`src/rtl/video_stream_gen.sv`:
```
// Interlaced video source: reads a linear frame store and emits each frame as two
// fields with fixed front/back porch and inter-field gap timing.
module video_stream_gen #(
  parameter int H_ACTIVE   = 702,
  parameter int V_ACTIVE   = 288,
  parameter int PIX_DIV    = 8,
  parameter int LINE_FRONT = 1500,
  parameter int LINE_BACK  = 1884,
  parameter int FIELD_GAP  = 100000,
  parameter int MEM_AW     = 19
) (
  input  logic              clk,
  input  logic              rst,
  input  logic              enable,
  output logic              mem_rd,
  output logic [MEM_AW-1:0] mem_addr,
  input  logic [7:0]        mem_data,
  output logic              video_frame_valid,
  output logic              video_line_valid,
  output logic              video_data_valid,
  output logic [7:0]        video_data_out,
  output logic [19:0]       video_address,
  output logic              frame_done
);
  localparam int SW = (PIX_DIV > 1) ? $clog2(PIX_DIV) : 1;

  typedef enum logic [2:0] {S_IDLE, S_FRONT, S_ACTIVE, S_BACK, S_GAP} state_t;

  state_t            r_state, w_nxt;
  logic [31:0]       r_cnt;
  logic [SW-1:0]     r_slot;
  logic [9:0]        r_col;
  logic [8:0]        r_row;
  logic              r_field;
  logic [MEM_AW-1:0] r_linear;
  logic [7:0]        r_data;
  logic [19:0]       r_addr;
  logic              r_dv, r_done;

  logic w_front_end, w_back_end, w_gap_end, w_slot_end, w_line_end, w_row_last, w_capture;

  assign w_front_end = (r_state == S_FRONT) && (r_cnt == 32'(LINE_FRONT - 1));
  assign w_back_end  = (r_state == S_BACK)  && (r_cnt == 32'(LINE_BACK - 1));
  assign w_gap_end   = (r_state == S_GAP)   && (r_cnt == 32'(FIELD_GAP - 1));
  assign w_slot_end  = (r_state == S_ACTIVE) && (r_slot == SW'(PIX_DIV - 1));
  assign w_line_end  = w_slot_end && (r_col == 10'(H_ACTIVE - 1));
  assign w_row_last  = (r_row == 9'(V_ACTIVE - 1));
  // Read data is on the bus during slot cycle 1; registering it here presents it in cycle 2.
  assign w_capture   = (r_state == S_ACTIVE) && (r_slot == SW'(1));

  always_ff @(posedge clk or posedge rst) begin
    if (rst) r_state <= S_IDLE;
    else     r_state <= w_nxt;
  end

  always_comb begin
    w_nxt = r_state;
    case (r_state)
      S_IDLE:   if (enable)      w_nxt = S_FRONT;
      S_FRONT:  if (w_front_end) w_nxt = S_ACTIVE;
      S_ACTIVE: if (w_line_end)  w_nxt = S_BACK;
      S_BACK:   if (w_back_end)  w_nxt = w_row_last ? S_GAP : S_FRONT;
      S_GAP:    if (w_gap_end)   w_nxt = (!r_field || enable) ? S_FRONT : S_IDLE;
      default:                   w_nxt = S_IDLE;
    endcase
  end

  always_ff @(posedge clk or posedge rst) begin
    if (rst) begin
      r_cnt    <= '0;
      r_slot   <= '0;
      r_col    <= '0;
      r_row    <= '0;
      r_field  <= 1'b0;
      r_linear <= '0;
      r_data   <= '0;
      r_addr   <= '0;
      r_dv     <= 1'b0;
      r_done   <= 1'b0;
    end else begin
      if (r_state == S_IDLE || w_nxt != r_state) r_cnt <= '0;
      else                                       r_cnt <= r_cnt + 32'd1;

      if (r_state == S_ACTIVE) r_slot <= w_slot_end ? '0 : r_slot + 1'b1;
      else                     r_slot <= '0;

      if (r_state != S_ACTIVE) r_col <= '0;
      else if (w_slot_end)     r_col <= r_col + 10'd1;

      // Field 1 continues from where field 0 stopped; only a frame restart rewinds it.
      if (w_slot_end)                r_linear <= r_linear + 1'b1;
      else if (w_gap_end && r_field) r_linear <= '0;

      if (w_back_end && !w_row_last) r_row <= r_row + 9'd1;
      else if (w_gap_end)            r_row <= '0;

      if (w_gap_end) r_field <= ~r_field;

      r_dv <= w_capture;
      if (w_capture) begin
        r_data <= mem_data;
        r_addr <= {r_row, r_field, r_col};
      end else if (w_gap_end && r_field && !enable) begin
        r_data <= '0;
        r_addr <= '0;
      end

      r_done <= w_back_end && w_row_last && r_field;
    end
  end

  assign mem_rd            = (r_state == S_ACTIVE) && (r_slot == '0);
  assign mem_addr          = r_linear;
  assign video_frame_valid = (r_state == S_FRONT) || (r_state == S_ACTIVE) || (r_state == S_BACK);
  assign video_line_valid  = (r_state == S_ACTIVE);
  assign video_data_valid  = r_dv;
  assign video_data_out    = r_data;
  assign video_address     = r_addr;
  assign frame_done        = r_done;
endmodule

```
`config.mk`:
```
export PLATFORM = ihp-sg13g2
export DESIGN_NAME = video_stream_gen
export DESIGN_NICKNAME = d
export VERILOG_FILES = /design/src/rtl/video_stream_gen.sv
export SDC_FILE = /design/constraint.sdc
export NUM_CORES = 1
export LEC_CHECK = 0
export BUFFER_PORTS_ARGS = -buffer_cell sg13g2_buf_2
export CAP_MARGIN = 0
export CORE_UTILIZATION = 30
export DETAILED_ROUTE_END_ITERATION = 16
export PLACE_DENSITY = 0.56
export SLEW_MARGIN = 20
export SYNTH_ARGS = -nofsm -noshare
export SYNTH_HDL_FRONTEND = slang
export SYNTH_SLANG_ARGS = --single-unit
```
`constraint.sdc`:
```
create_clock -name clk -period 2.5 [get_ports clk]
set_clock_uncertainty 0.1 [all_clocks]
set_input_delay 0.125 -clock clk [delete_from_list [all_inputs] [get_ports clk]]
set_output_delay 0.125 -clock clk [all_outputs]
set_load 0.01 [all_outputs]
```
==> metrics.txt, run 1 <==
largest net degree at the start of global routing=17; Area contributors post-synth=dfrbpq_1 (52%), xor2_1 (4.6%), o21ai_1 (4.5%); final hold violation count=0; WL Metal4=around 160 microns; Die ar.=47,700 sq um; global-route wire length before repair=27,700 microns; DRT antenna net count=0; fin crit share=73.7%; Period minus WS final=1840 ps; dpl cell area=around 10,000 sq um; yosys warns=1; Worst Setup End Kind=flip-flop; core area=33,200 sq um; Boundary Pins=63; status=finished with violations; CP max stage cell=nor4_2; Post-Route WL=17,100 microns; GRT Residual Overflow=0; critical path data arrival time=1930 ps; P&R area growth vs syn=12.9%; number of global-route vias before repair=approximately 4,400; Yosys top cell area share=51.9%; FP Rows=48; synthesized area per cell=16.6 sq um; critical path startpoint category=flip-flop; dpl cells=668; clk buf depth=2; Syn Inst Count=between 600 and 700; Max Freq=about 540 MHz; most frequent cell after synthesis=dfrbpq_1; Post-synth top cells=dfrbpq_1 (107), inv_1 (54), nor2_1 (51); Tightest Pin Transition=a little under 500 ps; final core utilization=between 30 and 40%; fillers=2,160; worst-skew pair later-pin latency=300 ps; number of max-cap violations=0; drt first pass iters=4; WL Metal2=9100 microns; CP max stage delay=320 ps; drt drc=0; Die Height=~220 microns; RSZ-0062 raised after global routing=false; syn nets=619; Power Dens Cells=329 nW/um^2; Horiz. Die Dim=218 microns; root buf cell=buf_8; Slew HR=between 80% and 90%; register area share after synthesis=between 50% and 60%; Seq cells post-synth=around 110; Static Leak=1410 nW; DR WL Metal3=7870 microns; port buffer count=62; n_taps=0; H-tree depth=4; GRT Total Usage=4.86%; routed len/inst=approximately 25 microns; worst-path maximum fanout=7; RR Startpoint=r_cnt[6]; clock sinks=107; vias=4,263; TritonCTS clock tree=done; Main synth FF type=dfrbpq_1; setup TNS=0 ps; fin cells=around 700; Initial Utilization=30.4%; Synth cell types=32; Clk pin slew, worst setup/hold paths=30 ps; initial antenna violation count=0; max-fanout violation count=1; GPL Wtd Cong=~0.45; Pins Over Slew Limit=0; crit path cell chain=nand4_1 -> or4_1 -> nor4_2 -> buf_1 -> and4_1 -> or3_1; Vias/cell=6.11; Antenna diodes=0; HP Class=in -> async; final setup fails=0; total power=between 0.003 and 0.004 W; Initial DRC Count=177; fraction of layout cells with a size suffix above 1=12.0%; failing checks=max-fanout violations; hpwl dp=13,000 microns; final instance area=11,400 sq um; largest area contributor in the netlist=dfrbpq_1; synthesized area=just over 10,000 sq um; CP startpoint=r_cnt[6]; TritonCTS Buffers=17; Peak VDD IR=8.97 mV; Layout Nets=706; post-CTS setup buffers=0; Setup Crit Path Kind=reg -> reg; worst path required time=2580 ps
==> metal layers <==
layer   up-vias  share of wire [%]  GRT usage, %
Metal4        0               0.92             0
Metal2     1878                 53          11.7
Metal1     2335                  -             -
Metal3       50                 46          8.14
Metal5        -                  0             0
==> worst paths after layout <==
path	endpoint	depth (start not counted)	slack (ps)
setup / recovery	r_row[5]	6	660
min in group clk	r_state[0]	5	110
hold reg to reg	mem_addr[18]	1	190
hold / removal	mem_addr[16]	2	50
setup reg to reg	r_row[5]	6	660
max in group asynchronous	video_data_out[6]	5	1470
==> metrics by stage <==
step	worst slack [ps]	hold slack, ps
after detailed placement	659	186
after floorplan	229	121
after global placement	667	183
after global routing	485	82.7
after CTS	646	76.1
final	658	52.6
==> kinds of logic after synthesis <==
logic type                synth area share (%)
and+or+nand+nor                           25.5
muxes                                     1.08
xor gates and xnor gates                  7.04
DFF                                       51.9
AOI/OAI and AO/OA                         6.84
buffers and inverters                     7.67
==> final cells by class <==
| type | instances | area, sq um | share of cell area, % |
|---|---|---|---|
| clock buffer | 17 | 749 | 6.57 |
| clock inverter | 5 | 27.2 | 0.239 |
| inverter | 54 | 294 | 2.58 |
| multi-input combinational | 402 | 4080 | 35.8 |
| sequential | 107 | 5240 | 46.0 |
| timing repair buffer | 113 | 1010 | 8.82 |
==> critical path: cells and delay by family (launching register included) <==
family                 cells  cell delay [ps]
and+or+nand+nor            5             1170
buffers and inverters      1              230
DFF                        1              230
==> report_power, final <==
| part | switching, W | internal [W] |
|---|---|---|
| Clock | 0.000485 | 0.000963 |
| Sequential | 0 | 0.00226 |
| Combinational | 0.0000252 | 0.0000146 |
| Total | 0.000510 | 0.00324 |
==> what timing repair did <==
item                      4_1_cts  5_1_grt
gates resized for setup         0        0
hold endpoints to repair        8        0
hold buffers                    8        0
==> state kept, by name, summed over array words and instances (netlist names), 3 cells and up <==
signal,flops
video_data_out,8
r_col,10
r_cnt,32
video_address,20
r_slot,3
r_state,3
r_row,9
mem_addr,19
==> cells in the final DEF (no fill, tap or decap), drive strengths merged <==
cell type    Yosys  final
buf             45    122
dfrbpq         107    107
inv             54     59
nor2            52     52
o21ai           50     50
nand2           48     48
nand3           42     42
xor2            32     32
nand4           28     28
nor3            23     23
nor4            21     21
xnor2           17     17
and2            13     13
a21oi           12     12
nor2b            8      8
and4             8      8
dlygate4sd3      0      8
nand2b           7      7
or3              7      7
mux2             6      6
and3             5      5
or4              5      5
a221oi           5      5
nand3b           4      4
or2              4      4
a22oi            4      4
a21o             1      1
(Power assumes the default switching activity.)
==> run 2: changes to the inputs <==
==> constraint.sdc (replaced) <==
create_clock -name clk -period 1.8 [get_ports clk]
set_clock_uncertainty 0.1 [all_clocks]
set_input_delay 0.09 -clock clk [delete_from_list [all_inputs] [get_ports clk]]
set_output_delay 0.09 -clock clk [all_outputs]
set_load 0.01 [all_outputs]
==> metrics.txt, run 2 (synthesis results as in run 1) <==
Slew HR=88.1% (+7.4 points); Horiz. Die Dim=218 microns (unchanged); Die ar.=47,700 sq um (unchanged); status=finished with violations; final instance area=11,600 sq um (+1.6%); dpl cells=688 (+3.0%); routed len/inst=24.4 microns (-0.49%); Die Height=218 microns (unchanged); worst-skew pair later-pin latency=310 ps (about the same); Tightest Pin Transition=299 ps (-186 ps); CTS Hold Bufs=9 (+1); Max Freq=613 MHz (+13%); dpl cell area=10,700 sq um (+1.6%); clock sinks=107 (unchanged); Biggest register=r_cnt; post-CTS setup buffers=0 (unchanged); drt first pass iters=4 (unchanged); largest net degree at the start of global routing=17 (unchanged); TritonCTS Buffers=17 (unchanged); Peak VDD IR=5.50 mV (-39%); clk buf depth=2 (unchanged); critical path data arrival time=1730 ps (-200 ps); TritonCTS clock tree=done; DRT antenna net count=0 (unchanged); fin cells=719 (+3.0%); FP Rows=48 (unchanged); final hold violation count=0 (unchanged); DR WL Metal3=8250 microns (+4.9%); RSZ-0062 raised after global routing=false; Setup Crit Path Kind=reg -> reg; Vias/cell=6.07 (-0.58%); WL Metal4=131 microns (-17%); worst path required time=1890 ps (-690 ps); failing checks=max-fanout violations; vias=4,366 (+2.4%); Layout Nets=727 (+3.0%); global-route wire length before repair=28,200 microns (+1.8%); GRT Residual Overflow=0 (unchanged); GRT Total Usage=5.01% (+0.15 points); worst-path maximum fanout=8 (+1); HP Class=in -> reg; initial antenna violation count=0 (unchanged); Antenna diodes=0 (unchanged); fraction of layout cells with a size suffix above 1=13.2% (+1.2 points); Static Leak=1410 nW (-0.30%); fin crit share=90.7% (+17 points); P&R area growth vs syn=14.7%; Boundary Pins=63 (unchanged); Clk pin slew, worst setup/hold paths=30 ps (about the same); final setup fails=0 (unchanged); Worst Setup End Kind=flip-flop; hpwl dp=13,300 microns (+2.2%); max-fanout violation count=1 (unchanged); most frequent cells in the layout=dfrbpq_1 (107), buf_2 (71), inv_1 (58); commonest non-fill, non-tap cell in the layout=dfrbpq_1; H-tree depth=4 (unchanged); Initial DRC Count=138 (-22%); GPL Wtd Cong=0.449 (+0.72%); root buf cell=buf_8; core area=33,200 sq um (unchanged); drt drc=0 (unchanged); setup TNS=0 ps (unchanged); WL Metal2=9170 microns (+0.78%); port buffer count=62 (unchanged); number of global-route vias before repair=4,537 (+2.4%); fillers=2,131 (-1.3%); critical path startpoint category=flip-flop; # resized after CTS=0 (unchanged); Initial Utilization=30.4% (unchanged); Period minus WS final=1630 ps (-210 ps); number of flip-flops in the largest register=32 (unchanged); n_taps=0 (unchanged); Pins Over Slew Limit=0 (unchanged); Post-Route WL=17,600 microns (+2.5%); Power Dens Cells=451 nW/um^2 (+37%); number of max-cap violations=0 (unchanged)
run 2: final timing paths:
kind | from | end | slack, ps | cells past startpoint
min in group asynchronous | rst | mem_addr[14] | 350 | 3
max in group asynchronous | rst | video_data_valid | 750 | 5
hold reg to reg | video_data_out[4] | video_data_out[4] | 190 | 2
hold / removal | enable | video_address[18] | 40 | 4
setup / recovery | r_cnt[5] | video_data_out[3] | 170 | 7
setup reg to reg | r_cnt[5] | video_data_out[3] | 170 | 7
run 2: layout make-up:
type / instances / area, sq um / area share, %
Inverter: 54 / 296 / 2.55
Sequential cell: 107 / 5240 / 45.2
Timing Repair Buffer: 134 / 1190 / 10.3
Clock inverter: 5 / 27.2 / 0.235
Clock buffer: 17 / 749 / 6.47
Multi-Input combinational cell: 402 / 4080 / 35.2
run 2: power by group:
group / switching, W / internal [W]
registers: 0 / 0.00314
clock network: 0.000687 / 0.00134
logic: 0.0000358 / 0.0000221
total: 0.000723 / 0.00450
run 2: stage by stage:
| stage | power [W] | worst slack, ps | hold slack, ps | utilization [%] |
|---|---|---|---|---|
| final | 0.00523 | 168 | 43.7 | 34.9 |
| after global routing | 0.00535 | 103 | 7.75 | 34.9 |
| after CTS | 0.00526 | 131 | 34.9 | 34.9 |
| after detailed placement | 0.00321 | 158 | 156 | 32.1 |
| after global placement | 0.00322 | 198 | 154 | 32.1 |
| after floorplan | 0.00319 | 282 | 85.6 | - |
run 2: routing by layer:
metal	part of all wire, %	up-vias	GRT usage, %
Metal1	-	2371	-
Metal3	47	40	8.56
Metal4	0.75	0	0
Metal5	0	-	0
Metal2	52	1955	11.8
run 2: critical path, cell delays in order (launching register included):
cell	delay, ps
dfrbpq_1	240
or4_1	220
or4_1	250
or4_1	260
o21ai_1	120
buf_4	140
buf_2	130
o21ai_1	70
==> run 3: changes to the inputs <==
--- a/config.mk
+++ b/config.mk
@@ -5,11 +5,11 @@
 export SDC_FILE = /design/constraint.sdc
 export NUM_CORES = 1
 export LEC_CHECK = 0
-export BUFFER_PORTS_ARGS = -buffer_cell sg13g2_buf_2
 export CAP_MARGIN = 0
 export CORE_UTILIZATION = 30
 export DETAILED_ROUTE_END_ITERATION = 16
-export PLACE_DENSITY = 0.56
+export DONT_BUFFER_PORTS = 1
+export PLACE_DENSITY = 0.54
 export SLEW_MARGIN = 20
 export SYNTH_ARGS = -nofsm -noshare
 export SYNTH_HDL_FRONTEND = slang
==> metrics.txt, run 3 (synthesis results as in run 1) <==
status=finished with violations; failing checks=max-fanout violations; clk buf depth=2 (unchanged); largest net degree at the start of global routing=17 (unchanged); Initial DRC Count=196 (+42%); worst-path maximum fanout=7 (-1); Worst Setup End Kind=flip-flop; fin crit share=90.6% (about the same); Pins Over Slew Limit=0 (unchanged); commonest non-fill, non-tap cell in the layout=dfrbpq_1; setup TNS=0 ps (unchanged); port buffer count=0 (-100%); vias=4,319 (-1.1%); Vias/cell=6.51 (+7.3%); hpwl dp=13,500 microns (+1.7%); RSZ-0062 raised after global routing=false; GRT Total Usage=5.09% (+0.073 points); worst-skew pair later-pin latency=290 ps (-20 ps); Die Height=218 microns (unchanged); DRT antenna net count=0 (unchanged); most frequent cells in the layout=dfrbpq_1 (107), inv_1 (58), buf_1 (56); TritonCTS Buffers=17 (unchanged); Period minus WS final=1630 ps (-0.618 ps); Slew HR=83.7% (-4.3 points); CP startpoint=r_cnt[10]; clock sinks=107 (unchanged); root buf cell=buf_8; Layout Nets=671 (-7.7%); Peak VDD IR=4.79 mV (-13%); core area=33,200 sq um (unchanged); Hold Crit Start=mem_data[5]; Antenna diodes=0 (unchanged); Power Dens Cells=467 nW/um^2 (+3.5%); Initial Utilization=30.4% (unchanged); number of max-cap violations=0 (unchanged); global-route wire length before repair=28,900 microns (+2.7%); fillers=2,127 (-0.19%); Max Freq=613 MHz (about the same); number of flip-flops in the largest register=32 (unchanged); Setup Crit Path Kind=reg -> reg; drt first pass iters=4 (unchanged); routed len/inst=26.8 microns (+9.7%); FP Rows=48 (unchanged); total power=0.00521 W (-0.25%); critical path startpoint category=flip-flop; Boundary Pins=63 (unchanged); Static Leak=1430 nW (+1.8%); worst path required time=1880 ps (about the same); final setup fails=0 (unchanged); Tightest Pin Transition=408 ps (+109 ps); n_taps=0 (unchanged); Biggest register=r_cnt; max-fanout violation count=1 (unchanged); GPL Wtd Cong=0.440 (-2.0%); Clk pin slew, worst setup/hold paths=30 ps (about the same); Horiz. Die Dim=218 microns (unchanged); RR Startpoint=r_cnt[10]; Die ar.=47,700 sq um (unchanged); GRT Residual Overflow=0 (unchanged); TritonCTS clock tree=done; P&R area growth vs syn=10.5%; number of global-route vias before repair=4,471 (-1.5%); final hold violation count=0 (unchanged); Post-Route WL=17,800 microns (+1.2%); # resized after CTS=0 (unchanged); initial antenna violation count=0 (unchanged); final core utilization=33.6% (-1.3 points); critical path data arrival time=1710 ps (-20 ps); fraction of layout cells with a size suffix above 1=5.28% (-7.9 points); H-tree depth=4 (unchanged); post-CTS setup buffers=0 (unchanged); HP Class=in -> reg; drt drc=0 (unchanged)
-- run 3: changes by cell type in the layout (fill, tap and decap cells not counted) --
cell	delta
buf_4	-1
buf_8	+6
buf_2	-65
dlygate4sd3_1	+1
buf_1	+3
-- run 3: power by group --
| group | total [W] | internal, W | switching, W |
|---|---|---|---|
| registers | 0.00314 | 0.00314 | 0 |
| clock network | 0.00202 | 0.00134 | 0.000680 |
| logic | 0.0000541 | 0.0000180 | 0.0000360 |
| total | 0.00521 | 0.00449 | 0.000716 |
-- run 3: layout make-up --
type                            instances  area (sq um)  area share, %
Clock inverter                          5          27.2          0.244
Clock buffer                           17           749           6.71
Sequential cell                       107          5240           47.0
Timing Repair Buffer                   78           766           6.86
Inverter                               54           296           2.65
Multi-Input combinational cell        402          4080           36.6
-- run 3: critical path: stages (launching register included) --
cell and delay [ps]:
dfrbpq_1 210, nand3_1 180, or4_1 310, or4_1 220, buf_1 160, buf_1 130, and2_1 90, mux2_1 110
-- run 3: metrics by stage --
| step | hold WS, ps | cells | setup WS, ps | instance area, sq um |
|---|---|---|---|---|
| floorplan | 85.6 | 608 | 282 | 10100 |
| global placement | 93.1 | 631 | 183 | 10200 |
| detailed placement | 96.1 | 631 | 182 | 10200 |
| CTS | 138 | 663 | 176 | 11200 |
| global route | 163 | 663 | 17.5 | 11200 |
| finish | 173 | 663 | 169 | 11200 |
-- run 3: what timing repair did --
action	CTS	global route
endpoints found under the setup margin	0	0
endpoints found under the hold margin	10	0
hold buffers	10	0
-- run 3: final timing paths --
check	end	slack (ps)	cells after the start
max	mem_addr[16]	170	7
max reg2reg	mem_addr[16]	170	7
min in group asynchronous	r_col[2]	300	2
max in group asynchronous	video_address[11]	730	4
min reg2reg	video_address[9]	200	2
min	video_data_out[5]	170	3
-- run 3: layer usage --
layer / routed length [microns] / vias to the layer above / GRT usage [%]
Metal1: - / 2258 / -
Metal2: 9800 / 1999 / 12.8
Metal3: 7740 / 62 / 8.05
Metal4: 219 / 0 / 0
Metal5: 0 / - / 0
